### config.mk
export PLATFORM = asap7
export DESIGN_NAME = uart_rx_fifo
export DESIGN_NICKNAME = d
export VERILOG_FILES = /design/src/rtl/uart_pkg.sv /design/src/rtl/uart_rx_fifo_sync_fifo.sv /design/src/rtl/uart_rx_fifo.sv
export SDC_FILE = /design/constraint.sdc
export NUM_CORES = 1
export LEC_CHECK = 0
export BUFFER_PORTS_ARGS = -buffer_cell BUFx2_ASAP7_75t_R
export CAP_MARGIN = 25
export CORE_MARGIN = 0.5
export CORE_UTILIZATION = 45
export CORNER = WC
export CTS_CLUSTER_SIZE = 8
export DETAILED_ROUTE_END_ITERATION = 16
export PLACE_DENSITY = 0.65
export SKIP_CTS_REPAIR_TIMING = 1
export SLEW_MARGIN = 20
export SYNTH_ARGS = -nofsm -noshare
export SYNTH_HDL_FRONTEND = slang
export SYNTH_SLANG_ARGS = --single-unit
### constraint.sdc
# times in ps, capacitances in fF
create_clock -name clk -period 630 [get_ports clk]
set_input_delay 126 -clock clk [delete_from_list [all_inputs] [get_ports clk]]
set_output_delay 126 -clock clk [all_outputs]
set_load 0.5 [all_outputs]
### src/rtl/uart_pkg.sv
// Shared constants and types for the parametrised UART receive path and its
// companion transmitter.
package uart_pkg;

    localparam int PAR_NONE = 0;
    localparam int PAR_ODD  = 1;
    localparam int PAR_EVEN = 2;

    typedef enum logic [2:0] {
        ST_IDLE      = 3'd0,
        ST_START     = 3'd1,
        ST_DATA      = 3'd2,
        ST_PAR       = 3'd3,
        ST_STOP      = 3'd4,
        ST_WAIT_HIGH = 3'd5
    } rx_state_t;

    // A FIFO entry carries {perr, ferr, data}.
    function automatic int entry_width(input int data_bits);
        return data_bits + 2;
    endfunction

endpackage

### src/rtl/uart_rx_fifo_sync_fifo.sv
// Synchronous FIFO with the head entry held in a register, so rdata changes
// only when an entry is pushed into an empty FIFO or the head is popped.
module sync_fifo #(
    parameter int WIDTH = 10,
    parameter int DEPTH = 4
) (
    input  logic             clk,
    input  logic             rstn,
    input  logic             push,
    input  logic             pop,
    input  logic [WIDTH-1:0] wdata,
    output logic [WIDTH-1:0] rdata,
    output logic             full,
    output logic             empty
);

    localparam int AW = $clog2(DEPTH);

    logic [WIDTH-1:0] mem [DEPTH];
    logic [AW-1:0]    wr_ptr;
    logic [AW-1:0]    rd_ptr;
    logic [AW:0]      count;
    logic             do_push;
    logic             do_pop;

    assign empty   = (count == '0);
    assign full    = (count == (AW+1)'(DEPTH));
    assign do_pop  = pop && !empty;
    // A pop in the same cycle frees the slot, so a push into a full FIFO still lands.
    assign do_push = push && (!full || do_pop);

    always_ff @(posedge clk) begin
        if (do_push) begin
            mem[wr_ptr] <= wdata;
        end
    end

    always_ff @(posedge clk) begin
        if (!rstn) begin
            wr_ptr <= '0;
            rd_ptr <= '0;
            count  <= '0;
            rdata  <= '0;
        end else begin
            if (do_push) begin
                wr_ptr <= wr_ptr + 1'b1;
            end
            if (do_pop) begin
                rd_ptr <= rd_ptr + 1'b1;
            end
            unique case ({do_push, do_pop})
                2'b10:   count <= count + 1'b1;
                2'b01:   count <= count - 1'b1;
                default: count <= count;
            endcase
            if (do_push && (empty || (do_pop && count == (AW+1)'(1)))) begin
                rdata <= wdata;
            end else if (do_pop && count > (AW+1)'(1)) begin
                rdata <= mem[rd_ptr + 1'b1];
            end
        end
    end

endmodule

### src/rtl/uart_rx_fifo.sv
// UART receiver with configurable framing, start-glitch rejection and
// per-frame error flags, feeding a small valid/ready FIFO.
//
// state      | meaning
// IDLE       | line idle, waiting for a low level
// START      | start bit seen, confirming it at mid-bit
// DATA       | sampling data bits mid-bit, LSB first
// PAR        | sampling the parity bit
// STOP       | sampling stop bit(s); pushes the frame on the last one
// WAIT_HIGH  | line held low after a frame; waiting for it to go idle
module uart_rx_fifo
    import uart_pkg::*;
#(
    parameter int CLK_PER_HALF_BIT = 520,
    parameter int DATA_BITS        = 8,
    parameter int PARITY           = 0,
    parameter int STOP_BITS        = 1,
    parameter int FIFO_DEPTH       = 4
) (
    input  logic                 clk,
    input  logic                 rstn,
    input  logic                 rxd,
    output logic [DATA_BITS-1:0] rdata,
    output logic                 rvalid,
    input  logic                 rready,
    output logic                 perr,
    output logic                 ferr,
    output logic                 overrun,
    input  logic                 clr_overrun
);

    localparam int ENTRY_W = entry_width(DATA_BITS);
    localparam int CNT_W   = $clog2(2 * CLK_PER_HALF_BIT);
    localparam logic [CNT_W-1:0] HALF_TC   = CNT_W'(CLK_PER_HALF_BIT - 1);
    localparam logic [CNT_W-1:0] FULL_TC   = CNT_W'(2 * CLK_PER_HALF_BIT - 1);
    localparam logic [3:0]       LAST_DATA = 4'(DATA_BITS - 1);
    localparam logic [3:0]       LAST_STOP = 4'(STOP_BITS - 1);

    rx_state_t            state;
    rx_state_t            next_state;
    logic                 rx_meta;
    logic                 rx_s;
    logic [CNT_W-1:0]     baud_cnt;
    logic [3:0]           bit_idx;
    logic [DATA_BITS-1:0] shreg;
    logic                 perr_q;
    logic                 ferr_q;
    logic                 half_tick;
    logic                 full_tick;
    logic                 par_calc;
    logic                 par_bad;
    logic                 fifo_push;
    logic                 fifo_pop;
    logic                 fifo_full;
    logic                 fifo_empty;
    logic [ENTRY_W-1:0]   fifo_wdata;
    logic [ENTRY_W-1:0]   fifo_rdata;

    always_ff @(posedge clk) begin
        if (!rstn) begin
            rx_meta <= 1'b1;
            rx_s    <= 1'b1;
        end else begin
            rx_meta <= rxd;
            rx_s    <= rx_meta;
        end
    end

    assign half_tick = (baud_cnt == HALF_TC);
    assign full_tick = (baud_cnt == FULL_TC);
    assign par_calc  = (^shreg) ^ rx_s;
    assign par_bad   = (PARITY == PAR_ODD) ? ~par_calc : par_calc;

    always_ff @(posedge clk) begin
        if (!rstn) begin
            state <= ST_IDLE;
        end else begin
            state <= next_state;
        end
    end

    always_comb begin
        next_state = state;
        unique case (state)
            ST_IDLE: begin
                if (!rx_s) next_state = ST_START;
            end
            ST_START: begin
                if (rx_s) begin
                    next_state = ST_IDLE;
                end else if (half_tick) begin
                    next_state = ST_DATA;
                end
            end
            ST_DATA: begin
                if (full_tick && bit_idx == LAST_DATA) begin
                    next_state = (PARITY != PAR_NONE) ? ST_PAR : ST_STOP;
                end
            end
            ST_PAR: begin
                if (full_tick) next_state = ST_STOP;
            end
            ST_STOP: begin
                if (full_tick && bit_idx == LAST_STOP) begin
                    next_state = rx_s ? ST_IDLE : ST_WAIT_HIGH;
                end
            end
            ST_WAIT_HIGH: begin
                if (rx_s) next_state = ST_IDLE;
            end
            default: next_state = ST_IDLE;
        endcase
    end

    always_comb begin
        fifo_push = 1'b0;
        if (state == ST_STOP && full_tick && bit_idx == LAST_STOP) begin
            fifo_push = 1'b1;
        end
    end

    // The final stop sample is folded into ferr combinationally so the push needs no extra cycle.
    assign fifo_wdata = {perr_q, ferr_q | ~rx_s, shreg};

    // bit_idx counts data bits in DATA and stop bits in STOP; both restart on state entry.
    always_ff @(posedge clk) begin
        if (!rstn) begin
            baud_cnt <= '0;
            bit_idx  <= '0;
            shreg    <= '0;
            perr_q   <= 1'b0;
            ferr_q   <= 1'b0;
        end else begin
            if (state != next_state) begin
                baud_cnt <= '0;
                bit_idx  <= '0;
            end else begin
                baud_cnt <= full_tick ? '0 : baud_cnt + 1'b1;
                if (full_tick && (state == ST_DATA || state == ST_STOP)) begin
                    bit_idx <= bit_idx + 1'b1;
                end
            end
            if (state == ST_START) begin
                perr_q <= 1'b0;
                ferr_q <= 1'b0;
            end
            if (state == ST_DATA && full_tick) begin
                shreg <= {rx_s, shreg[DATA_BITS-1:1]};
            end
            if (state == ST_PAR && full_tick) begin
                perr_q <= par_bad;
            end
            if (state == ST_STOP && full_tick && !rx_s) begin
                ferr_q <= 1'b1;
            end
        end
    end

    assign fifo_pop = rvalid && rready;

    sync_fifo #(
        .WIDTH (ENTRY_W),
        .DEPTH (FIFO_DEPTH)
    ) u_fifo (
        .clk   (clk),
        .rstn  (rstn),
        .push  (fifo_push),
        .pop   (fifo_pop),
        .wdata (fifo_wdata),
        .rdata (fifo_rdata),
        .full  (fifo_full),
        .empty (fifo_empty)
    );

    assign rvalid              = !fifo_empty;
    assign {perr, ferr, rdata} = fifo_rdata;

    always_ff @(posedge clk) begin
        if (!rstn) begin
            overrun <= 1'b0;
        end else if (fifo_push && fifo_full && !fifo_pop) begin
            overrun <= 1'b1;
        end else if (clr_overrun) begin
            overrun <= 1'b0;
        end
    end

endmodule

# Word-level counts from Yosys, hierarchy flattened
# Memories as Yosys holds them, arrays and structs flattened.
# Index checks and enable logic that the tools add are counted.
[totals] inputBits=5 elab_cells=92 output_inout_bits=12 ramBits=40 regBits=48 memories=1
[memory_table] memory="u_fifo.mem" words=4 word_bits=10 read_ports=1 rd_ports_with_merged_regs=0 write_ports=1 line_no="uart_rx_fifo_sync_fifo.sv:19" rtl="logic [WIDTH-1:0] mem [DEPTH];"
[op_classes] addsub=6 reduce_logical=34 n_bitwise=4 n_lt_le_gt_ge=1 muxes=20 eq_ne=13
[ops] op="$mux W3" n=8
[ops] op="$mux W10" n=2
[ops] op="$pmux W3 S6" n=1
[ops] op="$logic_and A1 B1 Y1" n=16
[ops] op="$add A11 B1 Y11 const B" n=1
[ops] op="$eq A11 B10 Y1 const B" n=1
[ops] op="$eq A11 B11 Y1 const B" n=1
[ops] op="$reduce_bool A2 Y1" n=5
[ops] op="$eq A3 B3 Y1 const B" n=3
[ops] op="$mux W1" n=8
[ops] op="$reduce_xor A8 Y1" n=1
[ops] op="$eq A3 B1 Y1 const B" n=2
[ops] op="$eq A3 B2 Y1 const B" n=2
[ops] op="$logic_not A3 Y1" n=2
[ops] op="$pmux W3 S2" n=1
[ops] op="$add A2 B1 Y2 const B" n=2
[ops] op="$add A4 B1 Y4 const B" n=1
[ops] op="$eq A4 B3 Y1 const B" n=1
[ops] op="$logic_not A1 Y1" n=4
[ops] op="$logic_not A4 Y1" n=1
[ops] op="$add A3 B1 Y3 const B" n=1
[ops] op="$gt A3 B1 Y1 const B" n=1
[ops] op="$logic_or A1 B1 Y1" n=3
[ops] op="$ne A3 B3 Y1" n=1
[ops] op="other kinds (8)" n=9

# Longest topological paths before layout
# Gate-level depths: netlist of the first run.
[logic_depth] depth_word=8 mapped_depth=8 ltp_nobuf=6

# Modules after synthesis
# A second synthesis of the first run with hierarchy kept.
[hier_totals] cells_unflattened=543 hier_area_um2=67.083
[by_module_without_submodules] mod="sync_fifo" cells_per_inst=353 area_each_um2=42.034 seq_area_each_um2=16.621 instances=1
[by_module_without_submodules] mod="uart_rx_fifo" cells_per_inst=190 area_each_um2=25.048 seq_area_each_um2=9.040 instances=1

# Least setup slack after synthesis of the first run
# Ideal clock, no wire load.
[synth_path] kind="flip-flop to flip-flop" from="register baud_cnt[0]" to="register baud_cnt[10]" path_stages_with_launch=7 arrival_ps=434.0 n_path_buf=0 required_time_ps=602.5 path_slack_ps=168.5 setup_time_ps=27.5 period_less_slack_ps=461.5 path_cell_list="DFFHQNx1 > OR4x1 > OR3x1 > OR3x1 > OR3x1 > XOR2x2 > AND2x4"
[synth_via] elab_chain_len=6 word_cells_on_any_way=13 cone_classes="add/sub (1); eq/ne (3); mux (6); reduce/logical (3)"
[synth_lines] element="start: declaration" line_no="uart_rx_fifo.sv:43" rtl="logic [CNT_W-1:0] baud_cnt;"
[synth_lines] element="start signal: assignment" line_no="uart_rx_fifo.sv:138" rtl="baud_cnt <= full_tick ? '0 : baud_cnt + 1'b1;"
[synth_lines] element="$eq A11 B10 Y1 / $eq A11 B11 Y1 (equally long branches)" line_no="uart_rx_fifo.sv:69, uart_rx_fifo.sv:70"
[synth_lines] element="$mux W3, or another cell as far along" line_no="uart_rx_fifo.sv:91" rtl="end else if (half_tick) begin"
[synth_lines] element="$mux W3, on equally long branches" line_no="uart_rx_fifo.sv:89, uart_rx_fifo.sv:96, uart_rx_fifo.sv:104"
[synth_lines] element="$pmux W3 S6" line_no="uart_rx_fifo.sv:84" rtl="unique case (state)"
[synth_lines] element="$ne A3 B3 Y1" line_no="uart_rx_fifo.sv:134" rtl="if (state != next_state) begin"
[synth_lines] element="$reduce_or A3 Y1 (no line)"
# Several ways; a longest one is shown, not always the timed one.
# A chain may end at the register's enable or synchronous reset.

# Final worst setup path of the first run
[layout_path] from="register state[2]" to="memory u_fifo.mem[2][0]"
[layout_via] elab_chain_len=7
[layout_lines] element="start: declaration" line_no="uart_rx_fifo.sv:39" rtl="rx_state_t state;"
[layout_lines] element="start signal: assignment" line_no="uart_rx_fifo.sv:78" rtl="state <= next_state;"
[layout_lines] element="$eq A3 B3 Y1" line_no="uart_rx_fifo.sv:117" rtl="if (state == ST_STOP && full_tick && bit_idx == LAST_STOP) begin"
[layout_lines] element="$logic_and A1 B1 Y1 (2 in a row)" line_no="uart_rx_fifo.sv:117"
[layout_lines] element="$mux W1" line_no="uart_rx_fifo.sv:117"
[layout_lines] element="$logic_and A1 B1 Y1" line_no="uart_rx_fifo_sync_fifo.sv:30" rtl="assign do_push = push && (!full || do_pop);"
[layout_lines] element="$mux W1" line_no="uart_rx_fifo_sync_fifo.sv:33" rtl="if (do_push) begin"
[layout_lines] element="$mux W1 (not written as such)" line_no="uart_rx_fifo_sync_fifo.sv:34" rtl="mem[wr_ptr] <= wdata;"
[layout_lines] element="end: declaration" line_no="uart_rx_fifo_sync_fifo.sv:19"
# Every way passes these cells.

==> reports/results.ini, run 1 <==
[cells_and_area]
layout.nets=500
drive_gt1_share_pct=36.8
antenna_cells=0
fillers=718
final_util_pct=47.8
areaGrowthSynthToFinish_pct=5.42
stdcell_area_um2=67.5
stdcell_count=588

[cts]
cts_sinks=88
clk_latency_ps=94
root_buffer=BUFx4
path_clk_slew_ps=35
cts_tree=done
h-tree-depth=3
cts_buffer_depth=2
cts_buffers=9

[grt]
grt_first_pass_wirelength_mm=1.75
grt_max_degree=34
grt_overflow_total=0
grt_util_all_layers_pct=8.40
grt_pass1_vias=3772

[synth]
syn-num-nets=500
netlist_area_um2=64.1
yosysWarnings=1
ys_ff_latch=88
synth_comb_area_leader=compound AO/OA/AOI/OAI gates
ys.flop_type=DFFHQNx1
synth_compound_area_share_pct=24.0
synth_fa_ha_area_share_pct=0
netlist_instances=495
synthXorXnorAreaFrac_pct=5.01
synthArstFlopShare_pct=0
ys_seq_area_share_pct=40.1
yosys.area_share.simple_pct=23.0
syn_area_per_cell_um2=0.129
synth_cell_type_count=37

[worst_setup_path]
start_kind=flop
cp_data_arrival_time_ps=572
crit_type=flop to flop
crit_fanout=19
ff2ff_setup_slack_ps=131
critPathLaunch=state[2]$_SDFF_PN0_
reg2reg_from=state[2]$_SDFF_PN0_
crit_path_end=u_fifo.mem[2][0]$_DFFE_PP_
crit_required_ps=704
timing.rr.end=u_fifo.mem[2][0]$_DFFE_PP_
reg2reg_depth=6
end_kind=flop

[die]
die-area_um2=167
start_util_pct=45.4
die_h_um=12.9
core_area_um2=141
ioPinCount=17
rows=44
dieWidth_um=12.9

[drt]
vias=3983
drt_iter0_drc=124
drtPass1Iterations=4
via_per_inst=6.77
routedWlPerCell_um=1.82
routed_wl_mm=1.07
remaining_drc_errors=0
ant_nets=0

[run]
maxCapViolCount=0

[timing]
clock.fmax_mhz=2010
rsz0062_at_grt=no
fin_skew_ps=6.78
report.final.setup_viol=0
period_share_pct=79.1
min_period_ps=499
setup_tns_ps=0
worst_pin_slew_ps=170
maxSlewHeadroom_pct=46.8
timing_hold_violations_final=0
final_max_slew_viol_count=0

[run_status]
status=finished clean

[place]
placed_cell_area_um2=65.7
dp_hpwl_um=725
gp_congestion=0.527
io_buffers=16
dp.cells=572

[power_and_ir_drop]
power.static_leakage_nw=933
power_mw=0.282
vdd_drop_max_mv=1.07
p_per_area_nw_per_um2=4180

[worst_hold_path]
worstHoldPathType=input pin to flop

==> logic make-up after synthesis <==
group	Yosys count
compound gates	142
xor+xnor	20
buf+inv	88
simple gates	157
flops	88
==> worst max-delay path, cell delays in order (launching register included) <==
cell	delay [ps]
DFFHQNx1	117
INVx1	48
AND3x1	68
AND3x1	65
AND3x1	42
BUFx2	79
OA21x2	56
==> cell usage in the layout (no fill, tap or decap), types with 9 or more instances in the layout <==
cell      count
BUFx4         9
INVx1        54
DFFHQNx1     87
OR3x1        14
OA21x2       63
AND3x1       18
XNOR2x2      14
NAND2x1      72
AO21x1       23
OA211x2      31
OAI21x1      10
AND2x2       12
BUFx2        22
NOR2x1       15
==> layer usage <==
metal | GRT usage (%) | wire length, µm | up-vias
M1 | - | - | 1652
M2 | 19.8 | 470 | 2173
M3 | 16.3 | 519 | 131
M4 | 1.77 | 55 | 27
M5 | 3.04 | 26 | 0
M6 | 0 | 0 | 0
M7 | 0 | 0 | -
==> metrics by stage <==
step	setup slack, ps	hold WS [ps]
after floorplan	169	67.4
after global placement	126	67.5
after detailed placement	125	67.8
after CTS	133	60.9
after global routing	116	57.4
final	131	64.0
==> synthesized netlist by cell type (6+ instances only) <==
library cell	n	share of area, %
BUFx2	27	3.1
DFFHQNx1	88	40
OA21x2	63	10
OR2x2	6	0.82
XNOR2x2	14	3.5
OAI21x1	10	1.8
NAND2x1	72	9.8
OR3x1	14	1.9
AND2x2	12	1.6
AND3x1	18	2.5
INVx1	54	3.7
AO21x1	23	3.1
OA211x2	31	5.6
NOR2x1	15	2.0
XOR2x2	6	1.5
==> layout make-up <==
| class | count | area (µm²) | area share (%) |
|---|---|---|---|
| Clock buffer | 15 | 1.71 | 2.53 |
| Timing Repair Buffer | 23 | 1.87 | 2.76 |
| Tap cell | 88 | 2.57 | 3.80 |
| Multi-Input combinational cell | 319 | 33.3 | 49.3 |
| Clock inverter | 1 | 0.0729 | 0.108 |
| Inverter | 54 | 2.36 | 3.50 |
| Sequential cell | 88 | 25.7 | 38.0 |
==> power by group <==
part / switching (mW) / internal (mW) / total, mW
registers: 0.00748 / 0.139 / 0.147
clock network: 0.0423 / 0.0379 / 0.0802
logic: 0.0226 / 0.0317 / 0.0550
==> sequential cells by signal, indices dropped and copies added (netlist names), 2 cells and up <==
name           cells
u_fifo.rd_ptr      2
u_fifo.rdata      10
u_fifo.wr_ptr      2
u_fifo.mem        40
shreg              8
state              3
bit_idx            4
baud_cnt          11
u_fifo.count       3
==> worst min path at each step <==
stage | start | to | slack (ps) | depth (start not counted)
final | rxd | rx_meta$_SDFF_PN1_ | 64 | 2
after global routing | rxd | rx_meta$_SDFF_PN1_ | 57 | 2
after CTS | rxd | rx_meta$_SDFF_PN1_ | 61 | 2
after detailed placement | rx_meta$_SDFF_PN1_ | rx_s$_SDFF_PN1_ | 68 | 1
after global placement | rx_meta$_SDFF_PN1_ | rx_s$_SDFF_PN1_ | 67 | 1
after floorplan | rx_meta$_SDFF_PN1_ | rx_s$_SDFF_PN1_ | 67 | 1
Note: power is estimated with default switching activity, not from simulation.
==> run 2: changes to the inputs <==
--- a/config.mk
+++ b/config.mk
@@ -5,6 +5,7 @@
 export SDC_FILE = /design/constraint.sdc
 export NUM_CORES = 1
 export LEC_CHECK = 0
+export ABC_AREA = 1
 export BUFFER_PORTS_ARGS = -buffer_cell BUFx2_ASAP7_75t_R
 export CAP_MARGIN = 25
 export CORE_MARGIN = 0.5
@@ -12,7 +13,7 @@
 export CORNER = WC
 export CTS_CLUSTER_SIZE = 8
 export DETAILED_ROUTE_END_ITERATION = 16
-export PLACE_DENSITY = 0.65
+export PLACE_DENSITY = 0.67
 export SKIP_CTS_REPAIR_TIMING = 1
 export SLEW_MARGIN = 20
 export SYNTH_ARGS = -nofsm -noshare
==> constraint.sdc (replaced) <==
# times in ps, capacitances in fF
create_clock -name clk -period 440 [get_ports clk]
set_input_delay 88 -clock clk [delete_from_list [all_inputs] [get_ports clk]]
set_output_delay 88 -clock clk [all_outputs]
set_load 0.5 [all_outputs]
==> run 2 against run 1 <==
The flow now finishes with violations (setup timing). Synthesized cell count increased by 8.3%. Critical path depth up 4. Area after synthesis up 4.7%. Flip-flop and latch count stayed put. Sequential share of layout area down 6.2 points. Worst hold slack got worse by 41 ps. Via count is 17% higher. Global-route usage is 0.60 points higher. Die area increased by 4.3%. Clock skew down 0.50 ps. Clock power up 110%. First-iteration DRC count shrank 44%.
==> reports/results.ini, run 2 <==
[die]
dieWidth_um=13.2  ; +2.1%
start_util_pct=45.4  ; about the same
die_h_um=13.2  ; +2.1%
rows=45  ; +2.3%
ioPinCount=17  ; unchanged
core_area_um2=148  ; +4.6%
die-area_um2=174  ; +4.3%

[timing]
rsz0062_at_grt=yes
period_share_pct=103  ; +24 points
report.final.setup_viol=58  ; +58
setup_tns_ps=-429  ; -429 ps
min_period_ps=455  ; -43.7 ps
worst_pin_slew_ps=130  ; -40.5 ps
final_max_slew_viol_count=0  ; unchanged
timing_hold_violations_final=0  ; unchanged
fin_skew_ps=6.28  ; -0.499 ps
timing.final.ws_setup_ps=-14.9  ; -146 ps
clock.fmax_mhz=2200  ; +9.6%
maxSlewHeadroom_pct=59.4  ; +13 points

[worst_hold_path]
hold_start=rxd
whs_path_depth=2  ; unchanged
worstHoldPathType=input pin to flop
hold-path-endpoint=rx_meta$_SDFF_PN1_

[run_status]
violations=setup timing
status=finished, violations left

[power_and_ir_drop]
p_per_area_nw_per_um2=4630  ; +11%
vdd_drop_max_mv=1.91  ; +79%
power.static_leakage_nw=1160  ; +24%

[drt]
remaining_drc_errors=0  ; unchanged
vias=4667  ; +17%
drt_iter0_drc=69  ; -44%
routedWlPerCell_um=1.72  ; -5.5%
routed_wl_mm=1.26  ; +17%
via_per_inst=6.40  ; -5.5%
drtPass1Iterations=4  ; unchanged
ant_nets=0  ; unchanged

[worst_setup_path]
cpPeakStageDelay_ps=90  ; -27 ps
slowest_stage=DFFHQNx1
reg2reg_from=baud_cnt[6]$_SDFF_PP0_
start_kind=flop
ff2ff_setup_slack_ps=-15  ; -146 ps
crit_type=flop to flop
crit_fanout=5  ; -14
cp_data_arrival_time_ps=532  ; -41 ps
crit_required_ps=517  ; -187 ps
timing.rr.end=u_fifo.count[0]$_SDFFE_PN0P_
end_kind=flop
worstPathCellList=NAND2x1 > NOR2x2 > NAND2x2 > NOR3x2 > NAND3x2 > BUFx2 > OAI21x1 > BUFx3 > AOI21x1 > OA21x2
reg2reg_depth=10  ; +4

[cells_and_area]
drive_gt1_share_pct=36.3  ; -0.49 points
largest_registers=u_fifo.mem: 40 flops, baud_cnt: 11 flops, u_fifo.rdata: 10 flops
stdcell_count=729  ; +24%
areaGrowthSynthToFinish_pct=20.4
final_common_cell=BUFx2
final_util_pct=54.7  ; +6.8 points
stdcell_area_um2=80.7  ; +20%
regMostFlops=u_fifo.mem
antenna_cells=0  ; unchanged
largest_reg_flops=40  ; unchanged
layout_common_cells=90 x BUFx2, 88 x DFFHQNx1, 81 x INVx1
layout.nets=640  ; +28%

[cts]
cts_tree=done
h-tree-depth=3  ; unchanged
clk_latency_ps=96  ; +2 ps
cts_sinks=88  ; unchanged
root_buffer=BUFx4
path_clk_slew_ps=39  ; +4 ps
cts_buffers=9  ; unchanged
cts_buffer_depth=2  ; unchanged

[synth]
synthArstFlopShare_pct=0  ; unchanged
synth_cell_type_count=33  ; -11%
ys_seq_area_share_pct=38.3  ; -1.8 points
yosysWarnings=1  ; unchanged
synthTopCellsByCount=88 x DFFHQNx1, 83 x INVx1, 67 x NOR2x1, 55 x AO21x1, 36 x OA21x2
ys.flop_type=DFFHQNx1
synth_most_common_cell=DFFHQNx1
netlist_instances=536  ; +8.3%
yosys.area.top_type=DFFHQNx1
ys_ff_latch=88  ; unchanged
syn_area_per_cell_um2=0.125  ; -3.3%
netlist_area_um2=67.1  ; +4.7%
synth_top_area_share_pct=38.3  ; -1.8 points
ys_top_cells_by_area=DFFHQNx1 38%, NOR2x1 8.7%, AO21x1 7.2%
syn-num-nets=541  ; +8.2%

[place]
dp_hpwl_um=944  ; +30%
pre_cts_ws_ps=-15.2  ; -140 ps
gp_congestion=0.545  ; +3.4%
placed_cell_area_um2=75.3  ; +15%
io_buffers=16  ; unchanged
dp.cells=699  ; +22%

[grt]
grt_first_pass_wirelength_mm=2.00  ; +15%
grt_util_all_layers_pct=8.99  ; +0.60 points
grt_max_degree=19  ; -44%
grt_pass1_vias=4349  ; +15%
grt_overflow_total=0  ; unchanged

[run]
maxCapViolCount=0  ; unchanged

run 2: layout make-up:
class | count | area [µm²]
Sequential cell | 88 | 25.7
Clock buffer | 15 | 2.95
Timing Repair Buffer | 116 | 9.61
Fill cell | 743 | 66.9
Inverter | 85 | 3.81
Tap cell | 90 | 2.62
Multi-Input combinational cell | 335 | 36.1
run 2: power breakdown:
| group | switching [mW] | internal [mW] | total (mW) | leakage (nW) |
|---|---|---|---|---|
| Clock | 0.0630 | 0.109 | 0.172 | 59.6 |
| Sequential | 0.000663 | 0.186 | 0.187 | 230 |
| Combinational | 0.00692 | 0.00638 | 0.0142 | 869 |
run 2: per-layer routing:
metal  global-route usage, %  wire, µm  vias to the layer above
M1                         -         -                     1919
M2                      18.7       481                     2537
M3                      19.9       680                      179
M4                      2.63        68                       32
M5                      1.94        25                        0
M6                         0         0                        0
M7                         0         0                        -
run 2: cells by family (layout without fill, tap and decap cells):
logic type	Yosys count	count (layout)	synth area share (%)
buf+inv	114	216	9.13
flops	88	88	38.3
simple gates	160	161	23.5
compound gates	155	155	24.6
xor+xnor	19	19	4.54
run 2: worst max path at each step:
stage / from / endpoint / slack [ps] / cells after the start
3_5_place_dp: baud_cnt[1]$_SDFF_PP0_ / baud_cnt[10]$_SDFF_PP0_ / -15 / 10
6_report: baud_cnt[6]$_SDFF_PP0_ / u_fifo.count[0]$_SDFFE_PN0P_ / -15 / 10
3_3_place_gp: baud_cnt[1]$_SDFF_PP0_ / baud_cnt[6]$_SDFF_PP0_ / -9 / 10
2_1_floorplan: baud_cnt[4]$_SDFF_PP0_ / u_fifo.mem[1][8]$_DFFE_PP_ / -29 / 9
4_1_cts: baud_cnt[1]$_SDFF_PP0_ / baud_cnt[10]$_SDFF_PP0_ / -23 / 10
5_1_grt: baud_cnt[3]$_SDFF_PP0_ / u_fifo.mem[0][8]$_DFFE_PP_ / -33 / 11
run 2: worst max-delay path, delay by kind of cell (launching register included):
| family | cells | cell delay (ps) |
|---|---|---|
| AOI/OAI and AO/OA | 3 | 77 |
| buffers and inverters | 2 | 79 |
| DFF | 1 | 90 |
| and+or+nand+nor | 5 | 189 |
run 2: through the flow:
stage,total power [mW],hold WS (ps)
after global placement,0.207,68.7
after CTS,0.373,21.4
after global routing,0.381,17.0
after detailed placement,0.207,68.2
final,0.373,23.5
after floorplan,0.204,67.4
==> run 3: changes to the inputs <==
--- a/config.mk
+++ b/config.mk
@@ -13,7 +13,7 @@
 export CORNER = WC
 export CTS_CLUSTER_SIZE = 8
 export DETAILED_ROUTE_END_ITERATION = 16
-export PLACE_DENSITY = 0.67
+export PLACE_DENSITY = 0.65
 export SKIP_CTS_REPAIR_TIMING = 1
 export SLEW_MARGIN = 20
 export SYNTH_ARGS = -nofsm -noshare
==> constraint.sdc (replaced) <==
# times in ps, capacitances in fF
create_clock -name clk -period 540 [get_ports clk]
set_input_delay 108 -clock clk [delete_from_list [all_inputs] [get_ports clk]]
set_output_delay 108 -clock clk [all_outputs]
set_load 0.5 [all_outputs]
==> run 3 against run 2 <==
The flow now finishes without violations. Non-clock buffer count shrank 77. Combinational power fell by 42%. Largest power group unchanged. Total power fell by 30%. Critical endpoint is now u_fifo.mem[1][1]$_DFFE_PP_. Flip-flop and latch count unchanged. Final area shrank 11%.
==> reports/results.ini, run 3 (synthesized netlist as in run 2, its figures left out) <==
[cells_and_area]
antenna_cells=0  ; unchanged
final_common_cell=DFFHQNx1
areaGrowthSynthToFinish_pct=7.68
largest_registers=u_fifo.mem: 40 flops, baud_cnt: 11 flops, u_fifo.rdata: 10 flops
drive_gt1_share_pct=25.4  ; -11 points
regMostFlops=u_fifo.mem
largest_reg_flops=40  ; unchanged
layout_common_cells=88 x DFFHQNx1, 83 x INVx1, 67 x NOR2x1
layout.nets=563  ; -12%
stdcell_area_um2=72.2  ; -11%

[timing]
period_share_pct=95.1  ; -8.3 points
fin_skew_ps=7.84  ; +1.56 ps
rsz0062_at_grt=no
clock.fmax_mhz=1950  ; -11%
min_period_ps=513  ; +58.5 ps
maxSlewHeadroom_pct=49.5  ; -9.9 points
setup_tns_ps=0  ; +429 ps
report.final.setup_viol=0  ; -100%
worst_pin_slew_ps=162  ; +31.7 ps
final_max_slew_viol_count=0  ; unchanged
timing_hold_violations_final=0  ; unchanged

[power_and_ir_drop]
vdd_drop_max_mv=1.00  ; -48%
p_per_area_nw_per_um2=3600  ; -22%
power.static_leakage_nw=943  ; -19%

[worst_setup_path]
crit_required_ps=631  ; +114 ps
end_kind=flop
start_kind=flop
reg2reg_from=baud_cnt[6]$_SDFF_PP0_
critPathLaunch=baud_cnt[6]$_SDFF_PP0_
crit_type=flop to flop
crit_fanout=7  ; +2
cp_data_arrival_time_ps=604  ; +73 ps

[place]
placed_cell_area_um2=70.2  ; -6.8%
gp_congestion=0.516  ; -5.2%
io_buffers=16  ; unchanged
dp_hpwl_um=875  ; -7.3%

[worst_hold_path]
worstHoldPathType=input pin to flop
hold_start=rxd

[drt]
routed_wl_mm=1.22  ; -2.8%
remaining_drc_errors=0  ; unchanged
routedWlPerCell_um=1.87  ; +8.5%
drt_iter0_drc=52  ; -25%
via_per_inst=6.66  ; +4.0%
m3_length_um=640  ; -5.9%
drt-m2-wl_um=494  ; +2.7%
vias=4347  ; -6.9%
drtPass1Iterations=3  ; -1
ant_nets=0  ; unchanged
routed-wl-m4_um=67  ; -1.5%

[die]
die_h_um=13.2  ; unchanged
rows=45  ; unchanged
start_util_pct=45.4  ; unchanged
core_area_um2=148  ; unchanged
dieWidth_um=13.2  ; unchanged
ioPinCount=17  ; unchanged
die-area_um2=174  ; unchanged

[cts]
path_clk_slew_ps=40  ; about the same
cts_sinks=88  ; unchanged
clk_latency_ps=98  ; +2 ps
root_buffer=BUFx4
h-tree-depth=3  ; unchanged
cts_buffer_depth=2  ; unchanged
cts_tree=done
cts_buffers=9  ; unchanged

[run]
maxCapViolCount=0  ; unchanged

[grt]
grt_first_pass_wirelength_mm=1.95  ; -2.7%
grt_util_all_layers_pct=8.86  ; -0.14 points
grt_max_degree=22  ; +3
grt_overflow_total=0  ; unchanged
grt_pass1_vias=4126  ; -5.1%

[run_status]
status=finished clean

[run 3: changes by cell type in the layout (fill, tap and decap cells not counted), sizes merged]
| cell | change |
|---|---|
| INV | +5 |
| NAND2 | +1 |
| NAND3 | -1 |
| BUF | -81 |
[run 3: area by class of cell]
class	instances	area, µm²
multi-input cells	335	35.4
well taps	90	2.62
clock buffers	11	1.47
fillers	753	75.4
repair buffers	39	2.89
flip-flops and latches	88	25.7
inverters	85	3.76
clock inverters	5	0.437
[run 3: report_power, final]
| group | switching (mW) | total (mW) | internal, mW | leakage [nW] |
|---|---|---|---|---|
| registers | 0.000814 | 0.152 | 0.151 | 230 |
| clock network | 0.0547 | 0.0994 | 0.0446 | 33.7 |
| logic | 0.00433 | 0.00818 | 0.00317 | 679 |
| total | 0.0599 | 0.260 | 0.199 | 943 |
[run 3: routing by layer]
layer | part of all wire, % | GRT usage (%)
M5 | 1.5 | 1.92
M4 | 5.5 | 2.56
M6 | 0 | 0
M7 | 0 | 0
M3 | 52 | 19.1
M2 | 40 | 19.1
[run 3: per-stage QoR]
step | util, % | hold WS, ps | total power, mW | cells | setup WS (ps)
floorplan | - | 67.4 | 0.166 | 536 | 69.0
global placement | 47.6 | 67.6 | 0.167 | 636 | 37.1
detailed placement | 47.6 | 67.8 | 0.167 | 636 | 26.5
CTS | 48.8 | 41.4 | 0.261 | 652 | 20.7
global route | 48.9 | 37.3 | 0.266 | 653 | 2.20
finish | 48.9 | 43.0 | 0.260 | 653 | 26.7
[run 3: final timing paths]
path                            slack, ps                         end  depth (start not counted)
worst max-delay path                   27  u_fifo.mem[1][1]$_DFFE_PP_                          9
worst min-delay path                   43          rx_meta$_SDFF_PN1_                          2
worst max register to register         27  u_fifo.mem[1][1]$_DFFE_PP_                          9
worst min register to register         67             rx_s$_SDFF_PN1_                          1
[run 3: worst max-delay path: stages, from the launching register on]
cell      delay [ps]
DFFHQNx1         102
NAND2x1           41
NOR2x2            37
NAND2x2           44
NOR3x2            46
NAND3x2           47
NOR2x2            41
NAND2x1           68
BUFx3             60
OAI21x1           17
